## src/rtl/copy_burst_gen.sv

```systemverilog
// Splits line-granular copy commands into bursts of up to MAX_BURST_CNT lines, one burst per cycle.
// Define COPY_BURST_GEN_PAGE_SPLIT_EN to keep every burst within a 4 KB page.
module copy_burst_gen #(
   parameter int ADDR_WIDTH    = 64,
   parameter int LEN_WIDTH     = 32,
   parameter int MAX_BURST_CNT = 64,
   parameter int LINE_BYTES    = 64
) (
   input  logic                  clk,
   input  logic                  reset_n,
   input  logic                  cmd_valid,
   output logic                  cmd_ready,
   input  logic [ADDR_WIDTH-1:0] cmd_addr,
   input  logic [LEN_WIDTH-1:0]  cmd_num_lines,
   output logic                  burst_valid,
   input  logic                  burst_ready,
   output logic [ADDR_WIDTH-1:0] burst_addr,
   output logic [7:0]            burst_len,
   output logic                  burst_last,
   output logic                  busy,
   output logic [31:0]           burst_count
);

   localparam int LB_SHIFT = $clog2(LINE_BYTES);
   localparam int NW       = (LEN_WIDTH > 13) ? LEN_WIDTH : 13;
   localparam logic [ADDR_WIDTH-1:0] LINE_MASK = ADDR_WIDTH'(LINE_BYTES - 1);

   typedef enum logic {IDLE, RUN} state_t;

   state_t                state_q, state_d;
   logic                  cmd_ready_q, cmd_ready_d;
   logic                  valid_q, valid_d;
   logic [ADDR_WIDTH-1:0] addr_q, addr_d;
   logic [LEN_WIDTH-1:0]  rem_q, rem_d;
   logic [8:0]            n_q, n_d;
   logic [7:0]            len_q, len_d;
   logic                  last_q, last_d;
   logic [31:0]           count_q, count_d;

   logic [ADDR_WIDTH-1:0] nxt_addr;
   logic [LEN_WIDTH-1:0]  nxt_rem;
   logic [8:0]            nxt_n;
   logic                  load;

`ifdef COPY_BURST_GEN_PAGE_SPLIT_EN
   function automatic logic [8:0] calc_n(input logic [ADDR_WIDTH-1:0] a,
                                         input logic [LEN_WIDTH-1:0]  r);
      logic [NW-1:0] lim;
      logic [11:0]   off;
      logic [12:0]   pg;
      lim = NW'(MAX_BURST_CNT);
      if (NW'(r) < lim) lim = NW'(r);
      off = 12'(a);
      pg  = (13'd4096 - {1'b0, off}) >> LB_SHIFT;
      if (NW'(pg) < lim) lim = NW'(pg);
      return lim[8:0];
   endfunction
`else
   function automatic logic [8:0] calc_n(input logic [LEN_WIDTH-1:0] r);
      logic [NW-1:0] lim;
      lim = NW'(MAX_BURST_CNT);
      if (NW'(r) < lim) lim = NW'(r);
      return lim[8:0];
   endfunction
`endif

   always_comb begin
      state_d     = state_q;
      cmd_ready_d = cmd_ready_q;
      valid_d     = valid_q;
      addr_d      = addr_q;
      rem_d       = rem_q;
      n_d         = n_q;
      len_d       = len_q;
      last_d      = last_q;
      count_d     = count_q;
      nxt_addr    = addr_q;
      nxt_rem     = rem_q;
      load        = 1'b0;

      case (state_q)
         IDLE: begin
            cmd_ready_d = 1'b1;
            valid_d     = 1'b0;
            // zero-line commands are consumed here without leaving IDLE
            if (cmd_valid && cmd_ready_q && (cmd_num_lines != '0)) begin
               nxt_addr    = cmd_addr & ~LINE_MASK;
               nxt_rem     = cmd_num_lines;
               load        = 1'b1;
               state_d     = RUN;
               cmd_ready_d = 1'b0;
            end
         end
         RUN: begin
            if (valid_q && burst_ready) begin
               count_d = count_q + 32'd1;
               if (last_q) begin
                  state_d     = IDLE;
                  valid_d     = 1'b0;
                  last_d      = 1'b0;
                  cmd_ready_d = 1'b1;
               end else begin
                  nxt_addr = addr_q + (ADDR_WIDTH'(n_q) << LB_SHIFT);
                  nxt_rem  = rem_q - LEN_WIDTH'(n_q);
                  load     = 1'b1;
               end
            end
         end
         default: state_d = IDLE;
      endcase

`ifdef COPY_BURST_GEN_PAGE_SPLIT_EN
      nxt_n = calc_n(nxt_addr, nxt_rem);
`else
      nxt_n = calc_n(nxt_rem);
`endif

      if (load) begin
         addr_d  = nxt_addr;
         rem_d   = nxt_rem;
         n_d     = nxt_n;
         len_d   = 8'(nxt_n - 9'd1);
         last_d  = (NW'(nxt_n) == NW'(nxt_rem));
         valid_d = 1'b1;
      end
   end

   always_ff @(posedge clk or negedge reset_n) begin
      if (!reset_n) begin
         state_q     <= IDLE;
         cmd_ready_q <= 1'b0;
         valid_q     <= 1'b0;
         addr_q      <= '0;
         rem_q       <= '0;
         n_q         <= '0;
         len_q       <= '0;
         last_q      <= 1'b0;
         count_q     <= '0;
      end else begin
         state_q     <= state_d;
         cmd_ready_q <= cmd_ready_d;
         valid_q     <= valid_d;
         addr_q      <= addr_d;
         rem_q       <= rem_d;
         n_q         <= n_d;
         len_q       <= len_d;
         last_q      <= last_d;
         count_q     <= count_d;
      end
   end

   assign cmd_ready   = cmd_ready_q;
   assign burst_valid = valid_q;
   assign burst_addr  = addr_q;
   assign burst_len   = len_q;
   assign burst_last  = last_q;
   assign busy        = (state_q == RUN);
   assign burst_count = count_q;

endmodule

```

## config.mk

```make
export PLATFORM = asap7
export DESIGN_NAME = copy_burst_gen
export DESIGN_NICKNAME = d
export VERILOG_FILES = /design/src/rtl/copy_burst_gen.sv
export SDC_FILE = /design/constraint.sdc
export NUM_CORES = 1
export LEC_CHECK = 0
export CORE_MARGIN = 1
export CORE_UTILIZATION = 45
export CORNER = BC
export CTS_CLUSTER_SIZE = 24
export DETAILED_ROUTE_END_ITERATION = 8
export DONT_BUFFER_PORTS = 1
export PLACE_DENSITY = 0.74
export SLEW_MARGIN = 20
export SYNTH_ARGS = -nofsm -noshare
export SYNTH_HDL_FRONTEND = slang
export SYNTH_SLANG_ARGS = --single-unit
```

## constraint.sdc

```tcl
# times in ps, capacitances in fF
create_clock -name clk -period 390 [get_ports clk]
set_input_delay 78 -clock clk [delete_from_list [all_inputs] [get_ports clk]]
set_output_delay 78 -clock clk [all_outputs]
set_load 2 [all_outputs]
```

==> flow_summary.yaml, run 1 <==
drt:
  drtIter0Drc: 371
  route.m3.wl_mm: 1.66
  via_count: 10900
  finalWirelength_mm: 3.56
  routedWlPerCell_um: 2.64
  drcViolationCount: 0
  wl_m4_um: 500
  wl_m2_mm: 1.24
  viasPerCell: 8.11
  drt-pass1-iter-count: 4
  drtAntennaViolNets: 0
logic_synthesis:
  yosysMostFrequentCell: "INVx1"
  synth-seq-cells: 140
  synth.area.top_cells: "DFFASRHQNx1 (37%), XNOR2x2 (6.0%), OR3x1 (5.2%)"
  synth-main-ff-cell: "DFFASRHQNx1"
  yosysWarnings: 1
  netlist_instances: 1072
  synth-seq-area-share_pct: 37.0
  yosysTopAreaCellShare_pct: 37.0
  avgSynthCellArea_sq_um: 0.134
  async_flop_share_pct: 100
  synth_largest_area_cell: "DFFASRHQNx1"
  synth_area_sq_um: 143
  ys_types: 43
  ys_top_cells_by_count: "INVx1 (158), DFFASRHQNx1 (140), OR3x1 (85)"
placement:
  port_buffers: 0
  post_dp_cell_area_sq_um: 153
  dp_hpwl_mm: 2.62
  dp_cells: 1317
  gp_congestion: 0.604
final_layout:
  nets: 1309
  stdcell_count: 1350
  nFillCells: 1644
  areaGrowthSynthToFinish_pct: 9.90
  antenna_cells: 0
  drive_gt1_share_pct: 27.9
  finalInstanceArea_sq_um: 158
die:
  fp.dieW_um: 19.9
  row_count: 65
  fp.dieArea_sq_um: 394
  core_sq_um: 313
  initial_core_util_pct: 45.9
  io_pins: 208
  dieHeight_um: 19.9
worst_hold_path:
  hold_path_depth: 1
  hold_class: "in2reg"
sta:
  hold_viol: 0
  rsz0062_at_grt: "false"
  skew_ps: 5.09
  setup_viol: 0
  tightest_slew_ps: 189
  period_share_pct: 96.9
  layout_min_cycle_time_ps: 378
  slew_headroom_pct: 40.8
  slew_violations: 0
  fmax_ghz: 2.65
worst_setup_path:
  crit_type: "reg2reg"
  cp_max_fo: 10
  arrival_ps: 433
  crit_path_cell_trace: "INVx1 -> AND2x2 -> FAx1 -> INVx1 -> MAJx2 -> AO211x2 -> AND5x1 -> AND5x1 -> XNOR2x2 -> OAI21x1 -> AND5x2 -> AND4x1 -> BUFx6f -> BUFx6f -> AOI22x1"
  reg2reg_depth: 15
  end_kind: "flop"
  slowest_delay_ps: 43
  critPathSlowestCell: "DFFASRHQNx1"
  cp.required_ps: 445
  setup.worst_path.start_class: "flop"
clock_network:
  root_buffer: "BUFx4"
  cts_made_buffers: 17
  cts_max_level: 4
  clkTransAtPathRegs_ps: 13
  numClockSinks: 140
  clk_path_buf_depth: 2
  cts_setup_buffers: 0
  cts_tree: "built"
  clock_latency_ps: 66
power_and_ir_drop:
  power-per-cell-area_nw_per_um2: 14200
  ir_drop_v: 0.00344
  p_total_mw: 2.23
  p_leak_nw: 88.4
flow_run:
  drv_cap: 0
grt:
  grt_pass1_wl_mm: 5.33
  grt_pass1_vias: 9654
  grt_start_max_net_pins: 112
  grt-ovfl-total: 0
  grt_usage_pct: 10.8
outcome:
  status: "completed"
[worst paths after layout]
path | startpoint | end | slack, ps
min in group asynchronous | reset_n | burst_addr[51] | 9
worst min-delay path | burst_ready | burst_valid | 9
worst max register to register | n_q[0] | burst_len[1] | 12
worst max-delay path | n_q[0] | burst_len[1] | 12
max in group asynchronous | reset_n | rem_q[18] | 323
worst min register to register | burst_len[5] | burst_len[5] | 39
[critical path, delay by kind of cell, from the launching register on]
kind | cells | cell delay [ps]
flops | 1 | 43
buf+inv | 4 | 57
fa+ha+maj | 2 | 39
xor+xnor | 1 | 27
simple gates | 5 | 141
compound gates | 3 | 53
[power breakdown]
group	internal (mW)	total (mW)	leakage, nW	switching [mW]
Clock	0.285	0.528	4.32	0.243
Combinational	0.450	0.932	67.9	0.482
Sequential	0.621	0.773	16.3	0.152
[logic make-up after synthesis]
family | count (synthesis) | synth area share, %
adder cells (fa/ha/maj) | 12 | 1.20
flip-flops | 140 | 37.0
XOR/XNOR | 69 | 7.72
AO/OA/AOI/OAI | 244 | 21.0
other | 2 | 0.0610
buffers and inverters | 232 | 8.63
AND/OR/NAND/NOR | 373 | 24.4
[metal layers]
layer	vias up	global-route usage, %	part of all wire (%)
M1	3882	-	-
M2	6067	25.1	35
M3	863	21.0	47
M4	136	3.68	14
M5	0	3.45	4.6
M6	0	0	0
M7	-	0	0
[placed cells by master (no fill, tap or decap), drive strengths merged, types with 2 or more instances in the layout]
master / n
INV: 170
DFFASRHQN: 140
TIEHI: 140
OR3: 86
BUF: 66
XNOR2: 55
AND2: 48
NAND2: 47
AO21: 47
OA211: 43
OR4: 36
AND3: 33
OAI21: 33
OR2: 32
NOR2: 30
OA21: 24
AOI21: 23
AND4: 21
AND5: 18
OA222: 15
XOR2: 14
OR5: 14
AOI22: 11
AO221: 11
MAJ: 10
AO22: 10
AO222: 9
NAND3: 6
TIELO: 6
OA31: 4
OAI22: 4
OA22: 3
AOI221: 2
NOR3: 2
AOI211: 2
FA: 2
[sequential cells by signal, indices dropped and copies added, names as in the netlist]
| name | cells |
|---|---|
| burst_addr | 58 |
| burst_count | 32 |
| burst_last | 1 |
| burst_len | 7 |
| burst_valid | 1 |
| busy | 1 |
| cmd_ready | 1 |
| n_q | 7 |
| rem_q | 32 |
[what timing repair did]
item	4_1_cts	5_1_grt
resized for setup	0	1
endpoints found under the hold margin	30	0
endpoints found under the setup margin	0	5
hold buffers	1	0
[metrics by stage]
step	util, %	worst slack [ps]	hold WS [ps]	TNS, ps
2_1_floorplan	-	-10.9	37.2	-15.5
4_1_cts	50.4	13.0	2.49	0
6_report	50.4	12.3	8.68	0
3_3_place_gp	48.8	7.70	38.4	0
3_5_place_dp	48.8	5.70	38.4	0
5_1_grt	50.4	1.93	1.84	0
[cell type report]
type / count / area [sq um] / share of cell area, %
clock buffers: 20 / 3.75 / 2.38
clock inverters: 12 / 1.06 / 0.675
inverters: 158 / 7.03 / 4.46
multi-input cells: 698 / 78.1 / 49.5
flip-flops and latches: 140 / 53.1 / 33.7
well taps: 130 / 3.79 / 2.40
tie cells: 146 / 6.39 / 4.05
repair buffers: 46 / 4.48 / 2.84
Power figures use the tool's default switching activity.
==> inputs of run 2 (changes only) <==
- clock period: 390 -> 330 ps (I/O delays scaled with it)
==> flow_summary.yaml, run 2 (synthesis results as in run 1) <==
outcome:
  status: "complete, but fails checks"
  violations: "setup timing"
placement:
  gp_congestion: 0.610
  dp_hpwl_mm: 2.77
  dp_cells: 1433
  post_dp_cell_area_sq_um: 164
  port_buffers: 0
power_and_ir_drop:
  power-per-cell-area_nw_per_um2: 17000
  p_leak_nw: 103
  ir_drop_v: 0.00473
  p_total_mw: 2.90
grt:
  grt-ovfl-total: 0
  grt_usage_pct: 11.3
  grt_pass1_wl_mm: 5.54
  grt_pass1_vias: 10400
  grt_start_max_net_pins: 112
drt:
  viasPerCell: 7.67
  drtAntennaViolNets: 0
  drtIter0Drc: 423
  drt-pass1-iter-count: 4
  finalWirelength_mm: 3.66
  routedWlPerCell_um: 2.47
  via_count: 11400
  drcViolationCount: 0
die:
  io_pins: 208
  initial_core_util_pct: 45.9
  dieHeight_um: 19.9
  fp.dieW_um: 19.9
  fp.dieArea_sq_um: 394
  row_count: 65
  core_sq_um: 313
sta:
  slew_headroom_pct: 32.4
  setup_viol: 20
  rsz0062_at_grt: "true"
  skew_ps: 4.62
  layout_min_cycle_time_ps: 352
  fmax_ghz: 2.84
  worst_slack_ps: -22.4
  period_share_pct: 107
  slew_violations: 0
  tightest_slew_ps: 216
  hold_viol: 0
worst_setup_path:
  critPathSlowestCell: "DFFASRHQNx1"
  cp_max_fo: 10
  end_kind: "flop"
  r2r_slack_ps: -22
  r2r-end: "burst_len[7]"
  arrival_ps: 401
  reg2reg_depth: 14
  slowest_delay_ps: 43
  crit_path_cell_trace: "INVx1 -> AND2x2 -> FAx1 -> INVx1 -> MAJx2 -> AO211x2 -> AND5x2 -> AND5x2 -> XNOR2x2 -> OAI21x1 -> AND5x1 -> AND4x1 -> BUFx6f -> AO22x1"
  crit_type: "reg2reg"
  r2r_start: "n_q[0]"
  cp.required_ps: 379
  setup.worst_path.start_class: "flop"
clock_network:
  cts_max_level: 4
  clock_latency_ps: 65
  cts_tree: "built"
  numClockSinks: 140
  root_buffer: "BUFx4"
  cts_made_buffers: 17
  clk_path_buf_depth: 2
  clkTransAtPathRegs_ps: 13
worst_hold_path:
  hold_class: "in2async"
final_layout:
  finalInstanceArea_sq_um: 170
  nets: 1441
  areaGrowthSynthToFinish_pct: 18.8
  antenna_cells: 0
  largest_reg_flops: 58
  nFillCells: 1643
  drive_gt1_share_pct: 35.3
  most-common-layout-cells: "INVx1 (156), BUFx3 (148), DFFASRHQNx1 (140), TIEHIx1 (140), OR3x1 (84)"
  final_common_cell: "INVx1"
  stdcell_count: 1482
flow_run:
  drv_cap: 0
[run 2: cell count changes in the layout (fill, tap and decap cells not counted), moves of 2 or more]
cell,delta
BUFx3,+111
BUFx8,+2
INVx5,+2
INVx3,+2
BUFx6f,+15
BUFx2,+5
INVx4,-4
[run 2: critical path: cells and delay by family, from the launching register on]
family	cells	cell delay [ps]
simple gates	5	137
compound gates	3	54
flops	1	43
buf+inv	3	37
fa+ha+maj	2	35
xor+xnor	1	26
[run 2: what timing repair did]
action / 4_1_cts / 5_1_grt
pin swaps: 13 / 6
endpoints found under the hold margin: 113 / 3
hold buffers: 4 / 3
setup endpoints to repair: 21 / 30
setup buffers: 7 / 3
[run 2: metrics by stage]
step	TNS [ps]	worst slack, ps	util, %	hold slack (ps)
after floorplan	-572	-67.3	-	37.2
after global placement	-574	-36.1	52.3	38.6
after detailed placement	-596	-37.5	52.3	38.6
after CTS	-319	-21.2	54.3	0.326
after global routing	-541	-32.8	54.5	0.0774
final	-347	-22.4	54.5	3.13
[run 2: routing by layer]
layer	part of all wire (%)	routed length, um	track usage [%]
M7	0	0	0
M4	15	532	4.52
M5	5.0	184	3.64
M2	34	1230	25.3
M6	0	0	0
M3	47	1710	22.0
[run 2: worst max-delay path by stage]
| stage | start | to | slack, ps |
|---|---|---|---|
| 2_1_floorplan | busy | burst_count[31] | -67 |
| 4_1_cts | n_q[0] | n_q[4] | -21 |
| 6_report | n_q[0] | burst_len[7] | -22 |
| 3_3_place_gp | cmd_num_lines[27] | n_q[0] | -36 |
| 5_1_grt | n_q[0] | burst_len[7] | -33 |
| 3_5_place_dp | cmd_num_lines[27] | n_q[1] | -38 |
[run 2: layout make-up]
cell class	instances	area [sq um]	share of cell area [%]
Multi-Input combinational cell	698	78.6	46.1
Sequential cell	140	53.1	31.1
Timing Repair Buffer	178	16.9	9.92
Inverter	158	6.94	4.07
Tie cell	146	6.39	3.75
Tap cell	130	3.79	2.22
Clock buffer	20	3.69	2.16
Clock inverter	12	1.06	0.625
[run 2: power by group]
group,internal [mW],switching (mW),total [mW]
clock,0.331,0.287,0.617
combinational,0.735,0.678,1.41
sequential,0.733,0.134,0.867
total,1.80,1.10,2.90
